===== config.mk =====
export PLATFORM = asap7
export DESIGN_NAME = i2c_regfile_ctrl_flat
export DESIGN_NICKNAME = d
export VERILOG_FILES = /design/src/rtl/i2c_regfile_ctrl_pkg.sv /design/src/rtl/i2c_regfile_ctrl_if.sv /design/src/rtl/i2c_regfile_ctrl_regbank.sv /design/src/rtl/i2c_regfile_ctrl.sv /design/src/flat_wrapper.sv
export SDC_FILE = /design/constraint.sdc
export NUM_CORES = 1
export LEC_CHECK = 0
export BUFFER_PORTS_ARGS = -buffer_cell BUFx4_ASAP7_75t_R
export CORE_ASPECT_RATIO = 0.9
export CORE_MARGIN = 1.5
export CORE_UTILIZATION = 49
export CORNER = TC
export DETAILED_ROUTE_END_ITERATION = 8
export PLACE_DENSITY = 0.92
export SLEW_MARGIN = 20
export SYNTH_ARGS = -nofsm -noshare
export SYNTH_HDL_FRONTEND = slang
export SYNTH_SLANG_ARGS = --single-unit

===== constraint.sdc =====
# times in ps, capacitances in fF
create_clock -name clk -period 290 [get_ports clk]
set_input_delay 58 -clock clk [delete_from_list [all_inputs] [get_ports clk]]
set_output_delay 58 -clock clk [all_outputs]
set_load 2 [all_outputs]

===== src/rtl/i2c_regfile_ctrl_pkg.sv =====
// Shared types for the I2C register-file controller: FSM states and default DVL register indices.
package dvl_i2c_pkg;

    typedef enum logic [1:0] {
        IDLE  = 2'd0,
        PTR   = 2'd1,
        WDATA = 2'd2,
        RDATA = 2'd3
    } i2c_ctrl_state_t;

    localparam int REG_CTRL   = 0;
    localparam int REG_GAIN   = 1;
    localparam int REG_STATUS = 4;

    localparam logic [7:0] RD_ERR_BYTE = 8'hFF;

endpackage


===== src/rtl/i2c_regfile_ctrl_if.sv =====
// Byte-level handshake between the I2C peripheral (master) and the register-file controller (slave).
interface i2c_regfile_ctrl_if;
    logic       start;
    logic       stop;
    logic       rw;
    logic       rx_valid;
    logic [7:0] rx_data;
    logic       tx_req;
    logic [7:0] tx_data;
    logic       tx_valid;

    modport master (
        output start, stop, rw, rx_valid, rx_data, tx_req,
        input  tx_data, tx_valid
    );

    modport slave (
        input  start, stop, rw, rx_valid, rx_data, tx_req,
        output tx_data, tx_valid
    );
endinterface


===== src/rtl/i2c_regfile_ctrl_regbank.sv =====
// Register bank: one write port and a combinational read mux; read-only slots read hw_status and hold 0.
module i2c_regbank #(
    parameter int                      NUM_REGS  = 8,
    parameter int                      AW        = 3,
    parameter logic [NUM_REGS-1:0]     WR_MASK   = NUM_REGS'(8'h0F),
    parameter logic [8*NUM_REGS-1:0]   RESET_VAL = '0
) (
    input  logic                       clk,
    input  logic                       rst,
    input  logic                       wr_en,
    input  logic [AW-1:0]              wr_addr,
    input  logic [7:0]                 wr_data,
    input  logic [AW-1:0]              rd_addr,
    input  logic [NUM_REGS-1:0][7:0]   hw_status,
    output logic [7:0]                 rd_data,
    output logic [NUM_REGS-1:0][7:0]   regs
);

    logic [NUM_REGS-1:0][7:0] regs_d, regs_q;

    always_comb begin
        regs_d = regs_q;
        if (wr_en && WR_MASK[wr_addr]) regs_d[wr_addr] = wr_data;
    end

    // Read-only slots reset to 0 and are never written, so they stay constant.
    always_ff @(posedge clk or posedge rst) begin
        if (rst) begin
            for (int i = 0; i < NUM_REGS; i++)
                regs_q[i] <= WR_MASK[i] ? RESET_VAL[8*i +: 8] : 8'h00;
        end else begin
            regs_q <= regs_d;
        end
    end

    assign rd_data = WR_MASK[rd_addr] ? regs_q[rd_addr] : hw_status[rd_addr];
    assign regs    = regs_q;

endmodule


===== src/rtl/i2c_regfile_ctrl.sv =====
// I2C register-map sequencer: pointer byte, auto-incrementing writes and reads into i2c_regbank.
module i2c_regfile_ctrl
    import dvl_i2c_pkg::*;
#(
    parameter int                      NUM_REGS  = 8,
    parameter logic [NUM_REGS-1:0]     WR_MASK   = NUM_REGS'(8'h0F),
    parameter logic [8*NUM_REGS-1:0]   RESET_VAL = '0,
    localparam int                     AW        = $clog2(NUM_REGS)
) (
    input  logic                       clk,
    input  logic                       rst,
    i2c_regfile_ctrl_if.slave          bus,
    input  logic [NUM_REGS-1:0][7:0]   hw_status,
    output logic [NUM_REGS-1:0][7:0]   cfg,
    output logic                       wr_strobe,
    output logic [AW-1:0]              wr_addr,
    output logic                       ptr_err
);

    i2c_ctrl_state_t state_d, state_q;
    logic [AW-1:0]   ptr_d, ptr_q;
    logic            ptr_err_d, ptr_err_q;
    logic [7:0]      tx_data_d, tx_data_q;
    logic            tx_valid_d, tx_valid_q;
    logic            wr_strobe_d, wr_strobe_q;
    logic [AW-1:0]   wr_addr_d, wr_addr_q;
    logic            bank_we;
    logic [7:0]      bank_rd;

    function automatic logic [AW-1:0] ptr_inc(input logic [AW-1:0] p);
        return (int'(p) == NUM_REGS - 1) ? '0 : p + AW'(1);
    endfunction

    i2c_regbank #(
        .NUM_REGS  (NUM_REGS),
        .AW        (AW),
        .WR_MASK   (WR_MASK),
        .RESET_VAL (RESET_VAL)
    ) u_bank (
        .clk       (clk),
        .rst       (rst),
        .wr_en     (bank_we),
        .wr_addr   (ptr_q),
        .wr_data   (bus.rx_data),
        .rd_addr   (ptr_q),
        .hw_status (hw_status),
        .rd_data   (bank_rd),
        .regs      (cfg)
    );

    always_comb begin
        state_d     = state_q;
        ptr_d       = ptr_q;
        ptr_err_d   = ptr_err_q;
        tx_data_d   = tx_data_q;
        tx_valid_d  = 1'b0;
        wr_strobe_d = 1'b0;
        wr_addr_d   = wr_addr_q;
        bank_we     = 1'b0;

        case (state_q)
            PTR: if (bus.rx_valid) begin
                if (int'(bus.rx_data) < NUM_REGS) begin
                    ptr_d     = bus.rx_data[AW-1:0];
                    ptr_err_d = 1'b0;
                end else begin
                    ptr_err_d = 1'b1;
                end
                state_d = WDATA;
            end
            WDATA: if (bus.rx_valid) begin
                if (WR_MASK[ptr_q] && !ptr_err_q) begin
                    bank_we     = 1'b1;
                    wr_strobe_d = 1'b1;
                    wr_addr_d   = ptr_q;
                end
                ptr_d = ptr_inc(ptr_q);
            end
            RDATA: if (bus.tx_req) begin
                tx_valid_d = 1'b1;
                tx_data_d  = ptr_err_q ? RD_ERR_BYTE : bank_rd;
                if (!ptr_err_q) ptr_d = ptr_inc(ptr_q);
            end
            default: ;
        endcase

        // Byte in flight is handled above first; start overrides a coincident stop.
        if (bus.stop)  state_d = IDLE;
        if (bus.start) state_d = bus.rw ? RDATA : PTR;
    end

    always_ff @(posedge clk or posedge rst) begin
        if (rst) begin
            state_q     <= IDLE;
            ptr_q       <= '0;
            ptr_err_q   <= 1'b0;
            tx_data_q   <= 8'h00;
            tx_valid_q  <= 1'b0;
            wr_strobe_q <= 1'b0;
            wr_addr_q   <= '0;
        end else begin
            state_q     <= state_d;
            ptr_q       <= ptr_d;
            ptr_err_q   <= ptr_err_d;
            tx_data_q   <= tx_data_d;
            tx_valid_q  <= tx_valid_d;
            wr_strobe_q <= wr_strobe_d;
            wr_addr_q   <= wr_addr_d;
        end
    end

    assign bus.tx_data  = tx_data_q;
    assign bus.tx_valid = tx_valid_q;
    assign wr_strobe    = wr_strobe_q;
    assign wr_addr      = wr_addr_q;
    assign ptr_err      = ptr_err_q;

endmodule


===== src/flat_wrapper.sv =====
// flat-port wrapper written by rule: the top's interface ports become plain ports
module i2c_regfile_ctrl_flat import dvl_i2c_pkg::*;
#(
    parameter int                      NUM_REGS  = 8,
    parameter logic [NUM_REGS-1:0]     WR_MASK   = NUM_REGS'(8'h0F),
    parameter logic [8*NUM_REGS-1:0]   RESET_VAL = '0,
    localparam int                     AW        = $clog2(NUM_REGS)
)
  (clk, rst, hw_status, cfg, wr_strobe, wr_addr, ptr_err, bus_start, bus_stop, bus_rw, bus_rx_valid, bus_rx_data, bus_tx_req, bus_tx_data, bus_tx_valid);
  i2c_regfile_ctrl_if bus_i ();
  input  logic clk;
  input  logic rst;
  input  logic [NUM_REGS-1:0][7:0] hw_status;
  output logic [NUM_REGS-1:0][7:0] cfg;
  output logic wr_strobe;
  output logic [AW-1:0] wr_addr;
  output logic ptr_err;
  input wire logic [$bits(bus_i.start)-1:0] bus_start;
  input wire logic [$bits(bus_i.stop)-1:0] bus_stop;
  input wire logic [$bits(bus_i.rw)-1:0] bus_rw;
  input wire logic [$bits(bus_i.rx_valid)-1:0] bus_rx_valid;
  input wire logic [$bits(bus_i.rx_data)-1:0] bus_rx_data;
  input wire logic [$bits(bus_i.tx_req)-1:0] bus_tx_req;
  output wire logic [$bits(bus_i.tx_data)-1:0] bus_tx_data;
  output wire logic [$bits(bus_i.tx_valid)-1:0] bus_tx_valid;
  assign bus_i.start = bus_start;
  assign bus_i.stop = bus_stop;
  assign bus_i.rw = bus_rw;
  assign bus_i.rx_valid = bus_rx_valid;
  assign bus_i.rx_data = bus_rx_data;
  assign bus_i.tx_req = bus_tx_req;
  assign bus_tx_data = bus_i.tx_data;
  assign bus_tx_valid = bus_i.tx_valid;
  i2c_regfile_ctrl #(.NUM_REGS(NUM_REGS), .WR_MASK(WR_MASK), .RESET_VAL(RESET_VAL)) u_core (.clk(clk), .rst(rst), .bus(bus_i), .hw_status(hw_status), .cfg(cfg), .wr_strobe(wr_strobe), .wr_addr(wr_addr), .ptr_err(ptr_err));
endmodule

Word-level counts from Yosys, hierarchy flattened
Memory sizes are Yosys's and may differ from the RTL's.
Index checks and enable logic that the tools add are counted.
{"block": "totals", "register_bits": 83, "romBits": 8, "inputBits": 79, "output_inout_bits": 78, "memories": 1}
{"name": "(name not given)", "depth": 8, "width": 1, "rd": 1, "rd_ports_with_merged_regs": 0, "write_ports": 0, "line_no": "i2c_regfile_ctrl.sv:72", "text": "if (WR_MASK[ptr_q] && !ptr_err_q) begin"}
{"block": "classes", "n_addsub": 1, "magnitude_cmp": 3, "eq_ne": 9, "n_mux": 28, "n_reduce_logical": 12}
{"operator": "64-bit bitwise mux", "count": 1}
{"operator": "8-bit binary-select mux with 3-bit select", "count": 2}
{"operator": "8-bit 2-to-1 mux", "count": 5}
{"operator": "8-bit demux with 3-bit select", "count": 1}
{"operator": "3-bit 2-to-1 mux", "count": 6}
{"operator": "2-bit 2-to-1 mux", "count": 5}
{"operator": "3-bit case mux with 3 select lines", "count": 1}
{"operator": "3-bit nonzero test", "count": 3}
{"operator": "8-bit by 4-bit < comparator with 1-bit output, second input constant", "count": 1}
{"operator": "2-bit != test, second input constant", "count": 4}
{"operator": "1-bit 2-to-1 mux", "count": 7}
{"operator": "2-bit AND reduction", "count": 3}
{"operator": "6-bit AND reduction", "count": 1}
{"operator": "2-bit == test, second input constant", "count": 2}
{"operator": "3-bit by 4-bit < comparator with 1-bit output, second input constant", "count": 1}
{"operator": "3-bit by 1-bit adder with 3-bit output, second input constant", "count": 1}
{"operator": "3-bit by 1-bit == test with 1-bit output, second input constant", "count": 1}
{"operator": "3-bit by 1-bit >= comparator with 1-bit output, second input constant", "count": 1}
{"operator": "1-bit logical AND", "count": 3}
{"operator": "3-bit AND reduction", "count": 1}
{"operator": "2-bit by 1-bit == test with 1-bit output, second input constant", "count": 1}
{"operator": "2-bit by 1-bit != test with 1-bit output, second input constant", "count": 1}
{"operator": "1-bit logical NOT", "count": 1}

Depth between registers and ports, before layout
Gate-level depths: netlist (run 1).
{"block": "depth", "depth_word": 7, "mapped_depth": 8}

Hierarchy
Synthesis (run 1) repeated with hierarchy kept, for this count alone.
{"block": "unflattened", "cells_unflattened": 396, "hier_area_um2": 48.799}
{"module": "i2c_regbank", "instances": 1, "cells_each": 288, "area_per_inst_um2": 34.190, "seq_area_each_um2": 12.131}
{"module": "i2c_regfile_ctrl", "instances": 1, "cells_each": 108, "area_per_inst_um2": 14.609, "seq_area_each_um2": 7.203}

Worst setup path after synthesis (run 1)
OpenSTA, ideal clock, no wires.
{"block": "synth_timing", "kind": "flip-flop to flip-flop", "start": "reg u_core.ptr_q[2]", "end": "reg u_core.u_bank.regs_q (netlist bit u_core.u_bank.regs[24])", "arrival_time_ps": 253.3, "slack_ps": 18.0, "stages_incl_launch_ff": 8, "n_path_buf": 2, "period_less_slack_ps": 272.0, "path_cell_list": "DFFASRHQNx1 -> INVx1 -> OR4x2 -> OR3x1 -> BUFx6f -> BUFx12f -> NAND2x1 -> OA21x2"}
{"block": "synth_via", "elab_chain_len": 7, "elab_cells_between_ends": 13}
{"item": "start: declaration", "line_no": "i2c_regfile_ctrl.sv:21", "text": "logic [AW-1:0] ptr_d, ptr_q;"}
{"item": "start signal: assignment", "line_no": "i2c_regfile_ctrl.sv:103", "text": "ptr_q <= ptr_d;"}
{"item": "memory read 8 x 1 bit"}
{"item": "1-bit 2-to-1 mux (implied by the code)", "line_no": "i2c_regfile_ctrl.sv:72"}
{"item": "1-bit logical AND", "line_no": "i2c_regfile_ctrl.sv:72"}
{"item": "1-bit 2-to-1 mux", "line_no": "i2c_regfile_ctrl.sv:72"}
{"item": "1-bit 2-to-1 mux", "line_no": "i2c_regfile_ctrl.sv:71", "text": "WDATA: if (bus.rx_valid) begin"}
{"item": "1-bit 2-to-1 mux", "line_no": "i2c_regfile_ctrl.sv:61", "text": "case (state_q)"}
{"item": "1-bit logical AND", "line_no": "i2c_regfile_ctrl_regbank.sv:23", "text": "if (wr_en && WR_MASK[wr_addr]) regs_d[wr_addr] = wr_data;"}
{"item": "end signal: indexed assignment", "line_no": "i2c_regfile_ctrl_regbank.sv:30", "text": "regs_q[i] <= WR_MASK[i] ? RESET_VAL[8*i +: 8] : 8'h00;"}
{"item": "end signal: assignment", "line_no": "i2c_regfile_ctrl_regbank.sv:32", "text": "regs_q <= regs_d;"}
{"item": "end: declaration", "line_no": "i2c_regfile_ctrl_regbank.sv:19", "text": "logic [NUM_REGS-1:0][7:0] regs_d, regs_q;"}
Parallel ways exist; a longest one is shown, timed or not. The select of a mux whose other input is x is not followed.
A chain may end at the register's enable or synchronous reset.

Final worst setup path (run 1)
{"block": "layout_timing", "start": "reg u_core.ptr_q[2]", "end": "reg u_core.u_bank.regs_q (netlist bit u_core.u_bank.regs[2])"}
{"block": "layout_via", "elab_chain_len": 7, "elab_cells_between_ends": 13}
{"item": "memory read 8 x 1 bit"}
{"item": "1-bit 2-to-1 mux (implied by the code)", "line_no": "i2c_regfile_ctrl.sv:72"}
{"item": "1-bit logical AND", "line_no": "i2c_regfile_ctrl.sv:72"}
{"item": "1-bit 2-to-1 mux", "line_no": "i2c_regfile_ctrl.sv:72"}
{"item": "1-bit 2-to-1 mux", "line_no": "i2c_regfile_ctrl.sv:71"}
{"item": "1-bit 2-to-1 mux", "line_no": "i2c_regfile_ctrl.sv:61"}
{"item": "net u_core.bank_we", "line_no": "i2c_regfile_ctrl.sv:27", "text": "logic bank_we;"}
{"item": "1-bit logical AND", "line_no": "i2c_regfile_ctrl_regbank.sv:23"}
The timed path passes the listed nets, and every way through them passes these cells. The select of a mux whose other input is x is not followed.

==> flow_metrics.tcl, run 1 <==
set metrics [dict create \
    cts-htree-levels 2 \
    drive_above_1_share_pct 37.3 \
    die_w_um 13.2 \
    place_congestion 0.552 \
    total_power_mw 0.686 \
    fillCellCount 501 \
    leakagePower_nw 50.5 \
    ys_types 27 \
    synth-seq-cells 51 \
    ir_drop_uv 5010 \
    drc 0 \
    wire_per_inst_um 2.00 \
    clk_latency_ps 57 \
    grt_pass1_wl_um 1740 \
    port_buffers 92 \
    cts_tree "built" \
    period_needed_ps 282 \
    grt_use_total_pct 8.25 \
    die_area_um2 161 \
    num_vias 3610 \
    grt-ovfl-total 0 \
    fin_setup_tns_ps 0 \
    rsz0062_at_grt "no" \
    syn_to_final_growth_pct 26.5 \
    postRouteWirelength_um 1120 \
    worstMarginPinSlew_ps 118 \
    ant_nets 0 \
    drt_iter0_markers 102 \
    rows 33 \
    final_cell_mix "92 x BUFx4, 54 x NAND2x1, 51 x INVx1, 51 x DFFASRHQNx1, 51 x TIEHIx1" \
    ff_latch_area_um2 19.3 \
    cts_resized 0 \
    cp-end-kind "register" \
    synth_cells 353 \
    dp.cells 553 \
    path_max_fanout 19 \
    layout.nets 573 \
    async_flop_share_pct 100 \
    crit_required_ps 343 \
    fmax_mhz 3550 \
    cts_buffer_depth 2 \
    cts_setup_buffers 0 \
    multi_input_area_um2 19.6 \
    worstHoldPathType "in -> async" \
    final_cells 559 \
    cp-start-kind "register" \
    setup_viol 0 \
    clockRootBuffer "BUFx2" \
    clk_pin_slew_ps 43 \
    timing.final.hold_violations 0 \
    clock-sinks 51 \
    syn_area_per_cell_um2 0.130 \
    fin_crit_sh_pct 97.1 \
    synth_ff_type "DFFASRHQNx1" \
    critPathKind "reg -> reg" \
    ios 157 \
    final-max-slew-violation-count 0 \
    diodes 0 \
    final_common_cell "BUFx4" \
    die_y_um 12.2 \
    grt_max_degree 52 \
    cp.arrival_ps 335 \
    slew_headroom_pct 63.2 \
    drv_cap 0 \
    coreArea_um2 90.5 \
    initial_core_util_pct 50.7 \
    syn_area_um2 45.9 \
    outcome "finished clean" \
    ys_warn_count 1 \
    numCtsBuffers 5 \
    grt_pass1_vias 3325 \
    power.density_nw_per_um2 11800 \
    ys_seq_area_share_pct 42.1 \
    cts_hold_buf 0 \
    drt-pass1-iter-count 4 \
    avgViaCountPerCell 6.46 \
    fin_skew_ps 6.00 \
    dp_hpwl_um 904 \
    whs_ps 19.2 \
]
==> sequential cells by signal, indices dropped and copies added, names as in the netlist <==
register             count
u_core.u_bank.regs      32
u_core.bus.tx_data       8
u_core.ptr_q             3
u_core.wr_addr           3
u_core.state_q           2
u_core.bus.tx_valid      1
u_core.ptr_err           1
u_core.wr_strobe         1
==> layer usage <==
metal	wire length [µm]	vias up	track usage [%]	share of wire, %
M7	0	-	0	0
M6	0	0	0	0
M5	44	0	1.92	3.9
M4	144	57	3.16	13
M3	528	313	16.1	47
M2	403	1928	19.0	36
M1	-	1312	-	-
==> cell type report <==
cell class / instances / share of cell area [%]
Inverter: 55 / 4.29
Tap cell: 66 / 3.31
Timing Repair Buffer: 103 / 18.3
Clock buffer: 6 / 0.753
Tie cell: 83 / 6.25
Multi-Input combinational cell: 195 / 33.8
Sequential cell: 51 / 33.3
==> synthesized netlist by cell type (2+ instances only) <==
cell type | n | area, µm²
INVx1 | 52 | 2.27
XNOR2x2 | 2 | 0.321
AOI22x1 | 8 | 1.17
OA21x2 | 37 | 3.78
NOR2x1 | 9 | 0.787
DFFASRHQNx1 | 51 | 19.3
AO21x1 | 36 | 3.15
AND2x2 | 20 | 1.75
BUFx12f | 2 | 0.525
BUFx6f | 4 | 0.583
INVx2 | 2 | 0.117
OR4x1 | 3 | 0.306
OR3x1 | 3 | 0.262
AO33x2 | 8 | 1.17
BUFx3 | 5 | 0.437
AO221x1 | 9 | 1.31
NAND2x1 | 54 | 4.72
BUFx2 | 39 | 2.84
==> stage by stage <==
| stage | utilization, % | setup WS [ps] | cell area (µm²) |
|---|---|---|---|
| 5_1_grt | 64.2 | 3.48 | 58.1 |
| 2_1_floorplan | - | 18.0 | 49.4 |
| 6_report | 64.2 | 8.46 | 58.1 |
| 3_3_place_gp | 63.7 | 11.4 | 57.6 |
| 4_1_cts | 64.2 | 15.7 | 58.1 |
| 3_5_place_dp | 63.7 | 7.63 | 57.6 |
==> path summary, 6_finish.rpt <==
kind,start,end,slack (ps),depth (start not counted)
min in group clk,bus_rw,u_core.state_q[1],22,2
max in group asynchronous,rst,u_core.u_bank.regs[29],222,3
min reg2reg,u_core.bus.tx_data[4],u_core.bus.tx_data[4],55,1
min,rst,u_core.bus.tx_data[7],19,3
max,u_core.ptr_q[2],u_core.u_bank.regs[2],8,6
max reg2reg,u_core.ptr_q[2],u_core.u_bank.regs[2],8,6
==> report_power, final <==
| part | total (mW) | leakage, nW | internal (mW) | switching (mW) |
|---|---|---|---|---|
| Clock | 0.0813 | 0.409 | 0.0212 | 0.0601 |
| Sequential | 0.225 | 9.14 | 0.204 | 0.0208 |
| Combinational | 0.380 | 40.9 | 0.189 | 0.190 |
| Total | 0.686 | 50.5 | 0.415 | 0.271 |
==> worst max-delay path, stage by stage, from the launching register on <==
cell	delay (ps)
DFFASRHQNx1	67
INVx1	23
OR4x2	62
INVx4	16
AND2x4	35
NAND2x1	36
OA21x2	36
==> kinds of logic after synthesis <==
group	after synthesis	synth area share, %
AOI/OAI and AO/OA	101	24.1
and+or+nand+nor	92	18.0
other	2	0.191
buffers and inverters	105	15.0
DFF	51	42.1
xor gates and xnor gates	2	0.699
Note: power is estimated with default switching activity, not from simulation.
==> inputs of run 2 (changes only) <==
--- a/config.mk
+++ b/config.mk
@@ -8,11 +8,13 @@
 export BUFFER_PORTS_ARGS = -buffer_cell BUFx4_ASAP7_75t_R
 export CORE_ASPECT_RATIO = 0.9
 export CORE_MARGIN = 1.5
-export CORE_UTILIZATION = 49
+export CORE_UTILIZATION = 45
 export CORNER = TC
 export DETAILED_ROUTE_END_ITERATION = 8
-export PLACE_DENSITY = 0.92
+export PLACE_DENSITY = 0.88
 export SLEW_MARGIN = 20
 export SYNTH_ARGS = -nofsm -noshare
 export SYNTH_HDL_FRONTEND = slang
+export SYNTH_HIERARCHICAL = 1
+export SYNTH_MINIMUM_KEEP_SIZE = 0
 export SYNTH_SLANG_ARGS = --single-unit
==> constraint.sdc (replaced) <==
# times in ps, capacitances in fF
create_clock -name clk -period 240 [get_ports clk]
set_input_delay 48 -clock clk [delete_from_list [all_inputs] [get_ports clk]]
set_output_delay 48 -clock clk [all_outputs]
set_load 2 [all_outputs]
==> run 2 against run 1 <==
  * The run now ends with setup timing unresolved
  * Clock power grew 70%
  * Combinational power grew 44%
  * Clock skew shrank 1.1 ps
  * Core utilization shrank 1.7 points
  * Largest power group unchanged
==> flow_metrics.tcl, run 2 <==
set metrics [dict create \
    outcome "complete, but fails checks" \
    violations "setup timing" \
    dp_hpwl_um 911 \
    ys_seq_area_share_pct 39.6 \
    ys_warn_count 34 \
    port_buffers 92 \
    drt-m2-wl_um 403 \
    ios 157 \
    wire_per_inst_um 1.89 \
    power.density_nw_per_um2 14300 \
    final_cell_mix "96 x BUFx4, 61 x INVx1, 51 x DFFASRHQNx1, 51 x TIEHIx1, 37 x BUFx3" \
    route.top_layer_used "M5" \
    grt-ovfl-total 0 \
    cts_buffer_depth 2 \
    grt_pass1_vias 3778 \
    synth_area_leaders "DFFASRHQNx1 40%, OA21x2 7.5%, AND2x2 7.2%" \
    rsz0062_at_grt "yes" \
    postRouteWirelength_um 1220 \
    synth_comb_area_leader "simple AND/OR/NAND/NOR gates" \
    fin_ws_ps -20.4 \
    fin_area_um2 66.5 \
    crit_required_ps 284 \
    syn_area_um2 48.8 \
    layout.nets 651 \
    drt_iter0_markers 75 \
    crit_chain "INVx2, AND5x2, INVx2, OR4x1, BUFx6f, NAND2x1, OA21x2" \
    drc 0 \
    yosysMostFrequentCell "INVx1" \
    slowest_delay_ps 71 \
    timing.final.hold_violations 0 \
    die_w_um 14.0 \
    period_needed_ps 260 \
    numCtsBuffers 5 \
    fillCellCount 564 \
    leakagePower_nw 67.3 \
    grt_use_total_pct 8.07 \
    path_buf_inv 3 \
    num_vias 3945 \
    ant_nets 0 \
    cts_tree "built" \
    place_congestion 0.538 \
    yosys.area.top_type "DFFASRHQNx1" \
    place_area_um2 61.8 \
    final-max-slew-violation-count 0 \
    rows 36 \
    largest_register_ff_count 32 \
    setup_viol 42 \
    cp-end-kind "register" \
    synth_ff_type "DFFASRHQNx1" \
    ir_drop_uv 8530 \
    critPathKind "reg -> reg" \
    yosys.area.top_type_share_pct 39.6 \
    fmax_mhz 3840 \
    grt_max_degree 33 \
    cp-start-kind "register" \
    synth_common_cells "64 x INVx1, 51 x DFFASRHQNx1, 40 x AND2x2" \
    clk_latency_ps 61 \
    cp.arrival_ps 304 \
    syn_to_final_growth_pct 36.3 \
    grt_pass1_wl_um 1880 \
    synth-seq-cells 51 \
    die_area_um2 180 \
    total_power_mw 0.953 \
    fin_crit_sh_pct 109 \
    avgViaCountPerCell 6.12 \
    synth_xor_area_share_pct 0 \
    diodes 0 \
    synth_cells 396 \
    async_flop_share_pct 100 \
    synth-simple-area-share_pct 22.6 \
    crit_path_top_delay_cell "DFFASRHQNx1" \
    wl_m4_um 158 \
    coreArea_um2 107 \
    final_common_cell "BUFx4" \
    synthAdderAreaFrac_pct 0 \
    fin_skew_ps 4.92 \
    drv_cap 0 \
    clock-sinks 51 \
    slew_headroom_pct 50.7 \
    clk_pin_slew_ps 32 \
    worstHoldPathType "in -> reg" \
    initial_core_util_pct 45.8 \
    worstMarginPinSlew_ps 158 \
    crit_top_cell "INVx2" \
    ys_types 28 \
    drive_above_1_share_pct 43.5 \
    wl_m3_um 596 \
    path_max_fanout 7 \
    drt-pass1-iter-count 2 \
    synth_compound_area_share_pct 20.2 \
    cts-htree-levels 2 \
    crit_family "simple AND/OR/NAND/NOR gates" \
    syn_area_per_cell_um2 0.123 \
    clockRootBuffer "BUFx4" \
    die_y_um 12.9 \
]
## run 2: repair_timing
action,CTS,global route
endpoints found under the setup margin,41,44
setup buffers,13,6
pin swaps,15,12
gates resized for setup,36,9
gates cloned,7,0
hold buffers,0,0
## run 2: routing by layer
metal / vias to the layer above / GRT usage (%)
M1: 1493 / -
M2: 2064 / 17.0
M3: 321 / 16.7
M4: 67 / 2.96
M5: 0 / 2.48
M6: 0 / 0
M7: - / 0
## run 2: where the power goes
part / internal [mW] / switching, mW
registers: 0.248 / 0.0192
logic: 0.278 / 0.269
clock network: 0.0471 / 0.0907
total: 0.574 / 0.379
## run 2: logic make-up after synthesis
group | after synthesis
DFF | 51
and+or+nand+nor | 123
AOI/OAI and AO/OA | 93
buffers and inverters | 126
other | 3
## run 2: final cells by class
type,instances,area [µm²],area share (%)
tap,72,2.10,3.16
sequential,51,19.3,29.1
multi-input combinational,216,22.2,33.3
clock inverter,3,0.539,0.811
inverter,71,3.30,4.95
clock buffer,5,0.510,0.767
tie,83,3.63,5.46
timing repair buffer,144,14.9,22.5
## run 2: path summary, 6_finish.rpt
path,from,to,slack [ps],depth (start not counted)
min in group asynchronous,rst,u_core/u_bank/regs[9],23,3
worst max-delay path,u_core/state_q[1],u_core/u_bank/regs[13],-20,7
worst min-delay path,bus_start,u_core/state_q[0],11,2
max in group asynchronous,rst,u_core/bus.tx_data[0],180,2
worst min register to register,u_core/bus.tx_data[1],u_core/bus.tx_data[1],56,1
worst max register to register,u_core/state_q[1],u_core/u_bank/regs[13],-20,7
## run 2: metrics by stage
| step | utilization (%) | TNS, ps | cells | hold slack, ps | setup slack (ps) |
|---|---|---|---|---|---|
| 2_1_floorplan | - | -1378 | 476 | 53.4 | -51.0 |
| 3_3_place_gp | 58.0 | -459 | 613 | 57.0 | -16.3 |
| 3_5_place_dp | 58.0 | -575 | 613 | 57.7 | -19.9 |
| 4_1_cts | 61.8 | -612 | 641 | 11.0 | -18.9 |
| 5_1_grt | 62.4 | -910 | 645 | 8.68 | -25.8 |
| 6_report | 62.4 | -664 | 645 | 11.0 | -20.4 |
